$ cat src/rtl/rf_alu_pipe_if.sv
// rf_alu_pipe_if: controller-side bundle for the register file / ALU datapath.
// The master drives decode controls; the slave returns operands, results and status.
interface rf_alu_pipe_if #(
    parameter int DATA_W = 16,
    parameter int ADDR_W = 3,
    parameter int IMM_W  = 5
);
    logic [ADDR_W-1:0]   WAddr;
    logic [ADDR_W-1:0]   RmAddr;
    logic [ADDR_W-1:0]   RnAddr;
    logic [ADDR_W-1:0]   RdAddr;
    logic [IMM_W-1:0]    Imm;
    logic [DATA_W/2-1:0] ImmL;
    logic [DATA_W-1:0]   WBData;
    logic                WBRF;
    logic [1:0]          WBresource;
    logic                RBresource;
    logic                OprandB;
    logic                LI;
    logic                Buff_IDEXE;
    logic                Exec;
    logic [2:0]          ALUop;
    logic                ShRight;
    logic                Flag;
    logic [DATA_W-1:0]   RmData;
    logic [DATA_W-1:0]   RdData;
    logic [DATA_W-1:0]   ResultR;
    logic [DATA_W-1:0]   LI_q;
    logic [3:0]          PSW;
    logic                Busy;
    logic                Done;

    modport master (
        output WAddr, RmAddr, RnAddr, RdAddr, Imm, ImmL, WBData, WBRF,
        output WBresource, RBresource, OprandB, LI, Buff_IDEXE, Exec,
        output ALUop, ShRight, Flag,
        input  RmData, RdData, ResultR, LI_q, PSW, Busy, Done
    );

    modport slave (
        input  WAddr, RmAddr, RnAddr, RdAddr, Imm, ImmL, WBData, WBRF,
        input  WBresource, RBresource, OprandB, LI, Buff_IDEXE, Exec,
        input  ALUop, ShRight, Flag,
        output RmData, RdData, ResultR, LI_q, PSW, Busy, Done
    );
endinterface

$ cat src/rtl/rf_alu_pipe.sv
// rf_alu_pipe: register file, ID/EXE buffer, load-immediate builder, ALU and shifter.
// Define RF_BYPASS_EN for a write-first register file.
module rf_alu_pipe #(
    parameter int DATA_W   = 16,
    parameter int NUM_REGS = 8,
    parameter int ADDR_W   = 3,
    parameter int IMM_W    = 5
) (
    input logic          clk,
    input logic          Reset,
    rf_alu_pipe_if.slave bus
);
    localparam int HALF_W = DATA_W / 2;
    localparam int SH_W   = $clog2(DATA_W);

    typedef enum logic {IDLE, SHIFT} state_t;

    logic [DATA_W-1:0] rf_q [NUM_REGS];
    logic [DATA_W-1:0] rf_d [NUM_REGS];
    logic [DATA_W-1:0] a_q, a_d, b_q, b_d, li_q, li_d;
    logic [DATA_W-1:0] res_q, res_d, sh_q, sh_d;
    logic [3:0]        psw_q, psw_d;
    logic [SH_W-1:0]   cnt_q, cnt_d;
    logic              sh_c_q, sh_c_d, dir_q, dir_d;
    logic              flag_q, flag_d, done_q, done_d;
    state_t            state_q, state_d;

    logic              wr_en;
    logic [DATA_W-1:0] wb_val, rm_data, rd_data;
    logic [ADDR_W-1:0] rb_addr;
    logic [DATA_W-1:0] b_op, alu_res;
    logic [DATA_W:0]   sum;
    logic              cin, alu_c, alu_v;
    logic [SH_W-1:0]   sh_n;

    assign wr_en   = bus.WBRF && (bus.WBresource != 2'b11);
    assign rb_addr = bus.RBresource ? bus.RdAddr : bus.RnAddr;
    assign sh_n    = b_q[SH_W-1:0];

    always_comb begin
        case (bus.WBresource)
            2'b01:   wb_val = res_q;
            2'b10:   wb_val = li_q;
            default: wb_val = bus.WBData;
        endcase
    end

`ifdef RF_BYPASS_EN
    always_comb begin
        rm_data = rf_q[bus.RmAddr];
        rd_data = rf_q[rb_addr];
        if (wr_en && (bus.RmAddr == bus.WAddr)) rm_data = wb_val;
        if (wr_en && (rb_addr == bus.WAddr))    rd_data = wb_val;
    end
`else
    assign rm_data = rf_q[bus.RmAddr];
    assign rd_data = rf_q[rb_addr];
`endif

    always_comb begin
        rf_d = rf_q;
        if (wr_en) rf_d[bus.WAddr] = wb_val;
    end

    // Subtraction is A + ~B + cin, so C=1 means no borrow.
    always_comb begin
        b_op = (bus.ALUop[1] && !bus.ALUop[2]) ? ~b_q : b_q;
        case (bus.ALUop)
            3'b000:  cin = 1'b0;
            3'b010:  cin = 1'b1;
            default: cin = psw_q[3];
        endcase
        sum = {1'b0, a_q} + {1'b0, b_op} + {{DATA_W{1'b0}}, cin};
        alu_res = sum[DATA_W-1:0];
        alu_c   = sum[DATA_W];
        alu_v   = (a_q[DATA_W-1] == b_op[DATA_W-1]) &&
                  (sum[DATA_W-1] != a_q[DATA_W-1]);
        case (bus.ALUop)
            3'b100:  begin alu_res = a_q & b_q; alu_c = psw_q[3]; alu_v = 1'b0; end
            3'b101:  begin alu_res = a_q | b_q; alu_c = psw_q[3]; alu_v = 1'b0; end
            3'b110:  begin alu_res = a_q ^ b_q; alu_c = psw_q[3]; alu_v = 1'b0; end
            3'b111:  begin alu_res = a_q;       alu_c = psw_q[3]; alu_v = 1'b0; end
            default: ;
        endcase
    end

    always_comb begin
        a_d     = a_q;
        b_d     = b_q;
        li_d    = li_q;
        res_d   = res_q;
        psw_d   = psw_q;
        sh_d    = sh_q;
        sh_c_d  = sh_c_q;
        cnt_d   = cnt_q;
        dir_d   = dir_q;
        flag_d  = flag_q;
        done_d  = 1'b0;
        state_d = state_q;
        case (state_q)
            IDLE: begin
                if (bus.Buff_IDEXE) begin
                    a_d  = rm_data;
                    b_d  = bus.OprandB ? {{(DATA_W-IMM_W){1'b0}}, bus.Imm} : rd_data;
                    li_d = bus.LI ? {{(DATA_W-HALF_W){1'b0}}, bus.ImmL}
                                  : {bus.ImmL, rd_data[HALF_W-1:0]};
                end
                if (bus.Exec) begin
                    if (bus.ALUop != 3'b111 || sh_n == '0) begin
                        res_d  = alu_res;
                        done_d = 1'b1;
                        if (bus.Flag)
                            psw_d = {alu_c, alu_res == '0, alu_res[DATA_W-1], alu_v};
                    end else begin
                        state_d = SHIFT;
                        sh_d    = a_q;
                        sh_c_d  = psw_q[3];
                        cnt_d   = sh_n;
                        dir_d   = bus.ShRight;
                        flag_d  = bus.Flag;
                    end
                end
            end
            SHIFT: begin
                sh_d   = dir_q ? (sh_q >> 1) : (sh_q << 1);
                sh_c_d = dir_q ? sh_q[0] : sh_q[DATA_W-1];
                cnt_d  = cnt_q - 1'b1;
                if (cnt_q == SH_W'(1)) begin
                    state_d = IDLE;
                    res_d   = sh_d;
                    done_d  = 1'b1;
                    if (flag_q)
                        psw_d = {sh_c_d, sh_d == '0, sh_d[DATA_W-1], 1'b0};
                end
            end
            default: state_d = IDLE;
        endcase
    end

    always_ff @(posedge clk) begin
        if (Reset) begin
            for (int i = 0; i < NUM_REGS; i++) rf_q[i] <= '0;
            a_q     <= '0;
            b_q     <= '0;
            li_q    <= '0;
            res_q   <= '0;
            psw_q   <= '0;
            sh_q    <= '0;
            sh_c_q  <= 1'b0;
            cnt_q   <= '0;
            dir_q   <= 1'b0;
            flag_q  <= 1'b0;
            done_q  <= 1'b0;
            state_q <= IDLE;
        end else begin
            rf_q    <= rf_d;
            a_q     <= a_d;
            b_q     <= b_d;
            li_q    <= li_d;
            res_q   <= res_d;
            psw_q   <= psw_d;
            sh_q    <= sh_d;
            sh_c_q  <= sh_c_d;
            cnt_q   <= cnt_d;
            dir_q   <= dir_d;
            flag_q  <= flag_d;
            done_q  <= done_d;
            state_q <= state_d;
        end
    end

    assign bus.RmData  = rm_data;
    assign bus.RdData  = rd_data;
    assign bus.ResultR = res_q;
    assign bus.LI_q    = li_q;
    assign bus.PSW     = psw_q;
    assign bus.Busy    = (state_q == SHIFT);
    assign bus.Done    = done_q;
endmodule

$ cat src/flat_wrapper.sv
// flat-port wrapper written by rule: the top's interface ports become plain ports
module rf_alu_pipe_flat 
#(
    parameter int DATA_W   = 16,
    parameter int NUM_REGS = 8,
    parameter int ADDR_W   = 3,
    parameter int IMM_W    = 5
)
  (clk, Reset, bus_WAddr, bus_RmAddr, bus_RnAddr, bus_RdAddr, bus_Imm, bus_ImmL, bus_WBData, bus_WBRF, bus_WBresource, bus_RBresource, bus_OprandB, bus_LI, bus_Buff_IDEXE, bus_Exec, bus_ALUop, bus_ShRight, bus_Flag, bus_RmData, bus_RdData, bus_ResultR, bus_LI_q, bus_PSW, bus_Busy, bus_Done);
  rf_alu_pipe_if #(.DATA_W(DATA_W), .ADDR_W(ADDR_W), .IMM_W(IMM_W)) bus_i ();
  input logic clk;
  input logic Reset;
  input wire logic [$bits(bus_i.WAddr)-1:0] bus_WAddr;
  input wire logic [$bits(bus_i.RmAddr)-1:0] bus_RmAddr;
  input wire logic [$bits(bus_i.RnAddr)-1:0] bus_RnAddr;
  input wire logic [$bits(bus_i.RdAddr)-1:0] bus_RdAddr;
  input wire logic [$bits(bus_i.Imm)-1:0] bus_Imm;
  input wire logic [$bits(bus_i.ImmL)-1:0] bus_ImmL;
  input wire logic [$bits(bus_i.WBData)-1:0] bus_WBData;
  input wire logic [$bits(bus_i.WBRF)-1:0] bus_WBRF;
  input wire logic [$bits(bus_i.WBresource)-1:0] bus_WBresource;
  input wire logic [$bits(bus_i.RBresource)-1:0] bus_RBresource;
  input wire logic [$bits(bus_i.OprandB)-1:0] bus_OprandB;
  input wire logic [$bits(bus_i.LI)-1:0] bus_LI;
  input wire logic [$bits(bus_i.Buff_IDEXE)-1:0] bus_Buff_IDEXE;
  input wire logic [$bits(bus_i.Exec)-1:0] bus_Exec;
  input wire logic [$bits(bus_i.ALUop)-1:0] bus_ALUop;
  input wire logic [$bits(bus_i.ShRight)-1:0] bus_ShRight;
  input wire logic [$bits(bus_i.Flag)-1:0] bus_Flag;
  output wire logic [$bits(bus_i.RmData)-1:0] bus_RmData;
  output wire logic [$bits(bus_i.RdData)-1:0] bus_RdData;
  output wire logic [$bits(bus_i.ResultR)-1:0] bus_ResultR;
  output wire logic [$bits(bus_i.LI_q)-1:0] bus_LI_q;
  output wire logic [$bits(bus_i.PSW)-1:0] bus_PSW;
  output wire logic [$bits(bus_i.Busy)-1:0] bus_Busy;
  output wire logic [$bits(bus_i.Done)-1:0] bus_Done;
  assign bus_i.WAddr = bus_WAddr;
  assign bus_i.RmAddr = bus_RmAddr;
  assign bus_i.RnAddr = bus_RnAddr;
  assign bus_i.RdAddr = bus_RdAddr;
  assign bus_i.Imm = bus_Imm;
  assign bus_i.ImmL = bus_ImmL;
  assign bus_i.WBData = bus_WBData;
  assign bus_i.WBRF = bus_WBRF;
  assign bus_i.WBresource = bus_WBresource;
  assign bus_i.RBresource = bus_RBresource;
  assign bus_i.OprandB = bus_OprandB;
  assign bus_i.LI = bus_LI;
  assign bus_i.Buff_IDEXE = bus_Buff_IDEXE;
  assign bus_i.Exec = bus_Exec;
  assign bus_i.ALUop = bus_ALUop;
  assign bus_i.ShRight = bus_ShRight;
  assign bus_i.Flag = bus_Flag;
  assign bus_RmData = bus_i.RmData;
  assign bus_RdData = bus_i.RdData;
  assign bus_ResultR = bus_i.ResultR;
  assign bus_LI_q = bus_i.LI_q;
  assign bus_PSW = bus_i.PSW;
  assign bus_Busy = bus_i.Busy;
  assign bus_Done = bus_i.Done;
  rf_alu_pipe #(.DATA_W(DATA_W), .NUM_REGS(NUM_REGS), .ADDR_W(ADDR_W), .IMM_W(IMM_W)) u_core (.clk(clk), .Reset(Reset), .bus(bus_i));
endmodule
$ cat config.mk
export PLATFORM = asap7
export DESIGN_NAME = rf_alu_pipe_flat
export DESIGN_NICKNAME = d
export VERILOG_FILES = /design/src/rtl/rf_alu_pipe_if.sv /design/src/rtl/rf_alu_pipe.sv /design/src/flat_wrapper.sv
export SDC_FILE = /design/constraint.sdc
export NUM_CORES = 1
export LEC_CHECK = 0
export BUFFER_PORTS_ARGS = -buffer_cell BUFx2_ASAP7_75t_R
export CAP_MARGIN = 10
export CORE_MARGIN = 2.5
export CORE_UTILIZATION = 65
export CORNER = BC
export CTS_CLUSTER_DIAMETER = 25
export CTS_CLUSTER_SIZE = 40
export DETAILED_ROUTE_END_ITERATION = 8
export PLACE_DENSITY = 0.87
export SLEW_MARGIN = 20
export SYNTH_ARGS = -nofsm -noshare
export SYNTH_HDL_FRONTEND = slang
export SYNTH_SLANG_ARGS = --single-unit
$ cat constraint.sdc
# times in ps, capacitances in fF
create_clock -name clk -period 1230 [get_ports clk]
set_clock_uncertainty 15 [all_clocks]
set_input_delay 246 -clock clk [delete_from_list [all_inputs] [get_ports clk]]
set_output_delay 246 -clock clk [all_outputs]
set_load 2 [all_outputs]
==> impl_metrics.csv, run 1 <==
group,metric,value,unit
outcome,outcome,"complete, no violations",
clocking,cts_root_buf,"BUFx4",
pwr,total_power,0.000653,W
pwr,peakVddDrop,1.32,mV
timing,tightest_slew,250,ps
timing,setup_viol,0,
synthesis,synth_xor_area_share,3.84,%
clocking,clk_latency,75,ps
grt,grt_usage,11.7,%
setup_path,crit_slowest_cell,"INVx1",
pwr,leakagePower,158,nW
synthesis,synth_adder_area_share,0.392,%
layout,area_growth,0.545,%
setup_path,cpPeakStageDelay,135,ps
grt,grt_first_pass_wirelength,9.02,mm
synthesis,syn_inst,2030,
setup_path,crit_top_cell,"BUFx2",
synthesis,syn_area,238,µm²
setup_path,reg2reg_to,"u_core.bus.ResultR[12]$_SDFFE_PP0P_",
synthesis,syn_area_per_cell,0.117,µm²
routing,dr_total_vias,19000,
routing,drt_iter0_drc,536,
timing,drv_slew,0,
layout,finalNetCount,2047,
clocking,cts_buffers,9,
layout,antenna_cells,0,
die,io_pins,126,
timing,fmax,1190,MHz
routing,post_drt_wl_per_cell,2.83,µm
clocking,clk_pin_slew_worst_paths,35,ps
clocking,cts_tree,"done",
synthesis,synth-simple-area-share,27.7,%
grt,grt_pass1_vias,16500,
setup_path,crit_chain,"BUFx2, INVx1, OA211x2, OR3x1, OA21x2, BUFx2",
clocking,htree_levels,1,
die,dieArea,583,µm²
setup_path,r2r_cells,13,
timing,tns,0,ps
layout,drive_above_1_share,40.0,%
synthesis,synth_common_cells,"OA211x2 (315), NAND2x1 (292), DFFHQNx1 (220), BUFx2 (164), INVx1 (158)",
grt,grt.m3_usage,25.1,%
timing,max_slew_margin,21.8,%
layout,utilization,66.4,%
grt,grt-ovfl-total,0,
timing,fin_crit_sh,68.6,%
setup_path,rrSetupSlack,793,ps
timing,finalHoldViolCount,0,
synthesis,yosys.area.top_type_share,26.9,%
synthesis,ys_ff_latch,220,
grt,use_m4,2.68,%
die,coreArea,360,µm²
placed_design,place_congestion,0.587,
placed_design,numPortBuffers,125,
die,die_w,24.1,µm
setup_path,required,969,ps
timing,fin_crit,844,ps
hold_path,hold_path_class,"reg2reg",
synthesis,synth.most_common_cell,"OA211x2",
routing,drt-pass1-iter-count,6,
die,row_count,70,
routing,ant_nets,0,
placed_design,dp_hpwl,4.14,mm
die,dieHeight,24.1,µm
clocking,cts_setup_buffers,0,
grt,grt_use_m2,25.9,%
setup_path,endpoint_kind,"primary output",
synthesis,ys_seq_area_share,26.9,%
setup_path,r2r-start,"u_core.b_q[0]$_SDFFE_PP0P_",
setup_path,worst_ep_arrival_time,583,ps
clocking,clk_path_buf_depth,3,
job,cap_violations,0,
synthesis,synthDistinctLibCells,44,
synthesis,synth_comb_area_leader,"compound AO/OA/AOI/OAI gates",
setup_path,cp_max_fo,65,
die,initial_core_util,66.1,%
grt,grt_max_degree,114,
synthesis,async_flop_share,0,%
timing,rsz0062_at_grt,"false",
setup_path,endpoint,"bus_RmData[1]",
setup_path,cp-start-kind,"input port",
grt,top_usage_layer,"M2",
synthesis,synth_nets,2088,
synthesis,synth-compound-area-share,32.1,%
synthesis,yosys-top-cells-area,"DFFHQNx1 (27%), OA211x2 (15%), NAND2x1 (11%), BUFx2 (5.0%), AND2x2 (4.9%)",
routing,via_per_inst,8.93,
clocking,hold_buffers,0,
clocking,clkSinkCount,220,
pwr,power.density,2730,nW/µm²
synthesis,yosysWarnings,1,
synthesis,synth_top_area_cell,"DFFHQNx1",
hold_path,whs_path_depth,1,
setup_path,critical_path_class,"in2out",
setup_path,critPathLaunch,"bus_RmAddr[1]",
routing,drc,0,
synthesis,synth-main-ff-cell,"DFFHQNx1",
clocking,ctsResizeCount,0,
routing,wl,6.01,mm
==> metrics by stage <==
step                      instances  cell area [µm²]  hold slack, ps  setup WS (ps)
after floorplan                2030              238            25.7            487
after global placement         2118              238            27.4            386
after detailed placement       2118              238            28.0            384
after CTS                      2128              239            29.5            383
after global routing           2128              239            30.8            378
final                          2128              239            31.2            386
==> registers in the layout, indices dropped and copies added, names as in the netlist <==
register,flops
u_core.bus.Busy,1
u_core.b_q,16
u_core.bus.LI_q,16
u_core.bus.ResultR,16
u_core.rf_q,128
u_core.dir_q,1
u_core.a_q,16
u_core.flag_q,1
u_core.bus.Done,1
u_core.cnt_q,4
u_core.sh_q,16
u_core.bus.PSW,4
==> layout make-up <==
type	instances	area (µm²)
Multi-Input combinational cell	1465	152
Fill cell	1879	121
Sequential cell	220	64.2
Timing Repair Buffer	133	9.81
Inverter	160	7.12
Tap cell	140	4.08
Clock buffer	9	1.36
Clock inverter	1	0.437
==> critical path: cells and delay by family <==
kind,cells,cell delay [ps]
buffers and inverters,3,218
and+or+nand+nor,1,22
AOI/OAI and AO/OA,2,86
==> layout by cell type (no fill, tap or decap), types with 11 or more instances in the layout <==
| cell | count |
|---|---|
| AOI211x1 | 23 |
| AO21x1 | 121 |
| XNOR2x2 | 34 |
| OA211x2 | 315 |
| OAI21x1 | 29 |
| NOR2x1 | 84 |
| OR3x1 | 107 |
| AOI21x1 | 29 |
| AO221x1 | 13 |
| NAND2x1 | 291 |
| BUFx2 | 125 |
| DFFHQNx1 | 220 |
| OA21x2 | 89 |
| AND4x1 | 25 |
| INVx1 | 157 |
| AND2x2 | 134 |
| OR2x2 | 28 |
| OR4x1 | 11 |
| AND3x1 | 42 |
| XOR2x2 | 23 |
==> report_power, final <==
| group | leakage, nW | switching (W) | total [W] | internal [W] |
|---|---|---|---|---|
| Combinational | 121 | 0.000115 | 0.000230 | 0.000115 |
| Sequential | 36.0 | 0.0000203 | 0.000306 | 0.000286 |
| Clock | 1.41 | 0.0000855 | 0.000117 | 0.0000311 |
==> how the worst min path moves through the flow <==
stage                               startpoint  slack, ps                              end
2_1_floorplan   u_core.bus.PSW[3]$_SDFFE_PP0P_         26   u_core.bus.PSW[3]$_SDFFE_PP0P_
5_1_grt        u_core.bus.LI_q[4]$_SDFFE_PP0P_         31  u_core.bus.LI_q[4]$_SDFFE_PP0P_
3_3_place_gp    u_core.bus.PSW[3]$_SDFFE_PP0P_         27   u_core.bus.PSW[3]$_SDFFE_PP0P_
6_report        u_core.bus.PSW[3]$_SDFFE_PP0P_         31   u_core.bus.PSW[3]$_SDFFE_PP0P_
4_1_cts        u_core.bus.LI_q[4]$_SDFFE_PP0P_         30  u_core.bus.LI_q[4]$_SDFFE_PP0P_
3_5_place_dp   u_core.bus.LI_q[4]$_SDFFE_PP0P_         28  u_core.bus.LI_q[4]$_SDFFE_PP0P_
==> kinds of logic after synthesis <==
family / Yosys count
and+or+nand+nor: 738
adders and majority gates: 6
buffers and inverters: 345
xor gates and xnor gates: 57
DFF: 220
AOI/OAI and AO/OA: 664
==> layer usage <==
layer / routed length [µm] / vias up
M7: 0 / -
M6: 3 / 0
M5: 259 / 4
M4: 763 / 187
M3: 3030 / 1533
M2: 1960 / 10300
M1: - / 7008
No activity file was read; power rests on OpenSTA's default activity.
==> run 2, diff against run 1 <==
Settings changed: CORE_UTILIZATION 65 to 56, PLACE_DENSITY 0.87 to 0.8.
Clock period 1230 ps to 763 ps, I/O delays scaled along.
==> impl_metrics.csv, run 2 (same netlist as run 1, synthesis figures left out) <==
group,metric,value,unit
routing,via_per_inst,8.94,
setup_path,rrSetupSlack,335,ps
pwr,power.density,4380,nW/µm²
layout,area_growth,0.912,%
layout,drive_above_1_share,40.1,%
die,die_w,25.6,µm
grt,grt_first_pass_wirelength,8.91,mm
placed_design,numPortBuffers,125,
timing,layout_setup_ws,159,ps
layout,register_area,64.2,µm²
routing,post_drt_wl_per_cell,2.82,µm
setup_path,r2r-start,"u_core.b_q[0]$_SDFFE_PP0P_",
layout,fillers,2124,
clocking,cts_tree,"done",
timing,tns,0,ps
placed_design,place_area,238,µm²
routing,dr_total_vias,19200,
hold_path,whs_path_depth,1,
routing,drc,0,
setup_path,r2r_cells,13,
timing,max_slew_margin,24.4,%
pwr,p_sw_share,33.9,%
clocking,cts_setup_buffers,0,
die,io_pins,126,
placed_design,place_congestion,0.583,
setup_path,required,595,ps
routing,ant_nets,0,
timing,finalHoldViolCount,0,
pwr,pwr-share-clk,17.8,%
outcome,outcome,"complete, no violations",
timing,rsz0062_at_grt,"false",
clocking,clk_path_buf_depth,3,
pwr,p_sw,0.000356,W
timing,fmax,1660,MHz
timing,setup_viol,0,
job,cap_violations,0,
setup_path,worst_ep_arrival_time,437,ps
setup_path,cp-start-kind,"input port",
setup_path,crit_slowest_cell,"AO21x1",
grt,grt_usage,10.5,%
grt,grt-ovfl-total,0,
layout,multiInputGateArea,152,µm²
layout,antenna_cells,0,
grt,grt_max_degree,65,
timing,drv_slew,0,
clocking,cts_root_buf,"BUFx4",
setup_path,crit_top_cell,"BUFx2",
setup_path,endpoint,"bus_RdData[14]",
layout,largest-register,"u_core.rf_q",
setup_path,reg2reg_to,"u_core.bus.PSW[2]$_SDFFE_PP0P_",
setup_path,critPathLaunch,"bus_RBresource",
routing,wl,6.04,mm
setup_path,endpoint_kind,"primary output",
pwr,leakagePower,159,nW
clocking,clkSinkCount,220,
timing,fin_crit_sh,79.2,%
setup_path,crit_chain,"BUFx2, INVx1, AO21x1, BUFx3, AND2x2, OR3x1, OA211x2, NOR2x1, BUFx2",
pwr,p_int,0.000696,W
pwr,power_frac_seq,46.8,%
clocking,ctsResizeCount,0,
die,coreArea,417,µm²
layout,final_cell_mix,"OA211x2 (315), NAND2x1 (291), DFFHQNx1 (220)",
routing,drt-pass1-iter-count,4,
die,dieHeight,25.6,µm
pwr,peakVddDrop,2.58,mV
layout,mostFrequentLayoutCell,"OA211x2",
placed_design,dp_hpwl,4.20,mm
layout,largest_reg_flops,128,
clocking,hold_buffers,0,
routing,drt_iter0_drc,518,
setup_path,critical_path_class,"in2out",
clocking,clk_pin_slew_worst_paths,32,ps
clocking,clk_latency,72,ps
clocking,cts_buffers,9,
pwr,total_power,0.00105,W
clocking,htree_levels,1,
timing,fin_crit,604,ps
hold_path,hold_path_class,"reg2reg",
grt,grt_pass1_vias,16100,
setup_path,cpPeakStageDelay,94,ps
die,row_count,75,
layout,final_cell_area,240,µm²
timing,tightest_slew,242,ps
pwr,combPwrFrac,35.4,%
setup_path,cp_max_fo,35,
placed_design,dpl_worst_slack,124,ps
die,initial_core_util,57.1,%
layout,finalNetCount,2052,
die,dieArea,656,µm²
[run 2: cell types whose count changed in the layout (fill, tap and decap cells not counted)]
cell / change
BUFx12: +1
BUFx3: +4
[run 2: how the worst min path moves through the flow]
stage	startpoint	endpoint	slack [ps]
finish	u_core.bus.PSW[3]$_SDFFE_PP0P_	u_core.bus.PSW[3]$_SDFFE_PP0P_	30
global route	u_core.bus.LI_q[1]$_SDFFE_PP0P_	u_core.bus.LI_q[1]$_SDFFE_PP0P_	32
CTS	u_core.bus.LI_q[1]$_SDFFE_PP0P_	u_core.bus.LI_q[1]$_SDFFE_PP0P_	29
detailed placement	u_core.bus.ResultR[5]$_SDFFE_PP0P_	u_core.bus.ResultR[5]$_SDFFE_PP0P_	28
global placement	u_core.bus.LI_q[1]$_SDFFE_PP0P_	u_core.bus.LI_q[1]$_SDFFE_PP0P_	27
floorplan	u_core.bus.PSW[3]$_SDFFE_PP0P_	u_core.bus.PSW[3]$_SDFFE_PP0P_	26
[run 2: worst max-delay path: cells and delay by family]
kind / cells / cell delay (ps)
simple gates: 3 / 52
buf+inv: 4 / 100
compound gates: 2 / 123
[run 2: metrics by stage]
| stage | hold slack, ps | utilization [%] | cells |
|---|---|---|---|
| finish | 29.7 | 57.7 | 2143 |
| global route | 31.8 | 57.7 | 2143 |
| CTS | 29.3 | 57.7 | 2143 |
| detailed placement | 27.5 | 57.2 | 2133 |
| global placement | 27.4 | 57.2 | 2132 |
| floorplan | 25.7 | - | 2030 |
[run 2: power by group through the flow]
stage / logic, W / registers [W] / clock network [W]
detailed placement: 0.000369 / 0.000508 / 0
CTS: 0.000370 / 0.000492 / 0.000187
global route: 0.000385 / 0.000494 / 0.000197
finish: 0.000373 / 0.000493 / 0.000187
global placement: 0.000366 / 0.000508 / 0
floorplan: 0.000325 / 0.000494 / 0
[run 2: area by class of cell]
type / instances / share of cell area, %
Inverter: 160 / 2.96
Tap cell: 150 / 1.82
Multi-Input combinational cell: 1465 / 63.4
Clock buffer: 9 / 0.564
Clock inverter: 1 / 0.182
Timing Repair Buffer: 138 / 4.33
Sequential cell: 220 / 26.7
[run 2: layer usage]
layer	routed length (µm)	global-route usage [%]	up-vias
M2	2060	23.4	10500
M3	3050	22.6	1446
M7	0	0	-
M1	-	-	7018
M5	232	2.40	2
M6	0	0	0
M4	699	2.21	165
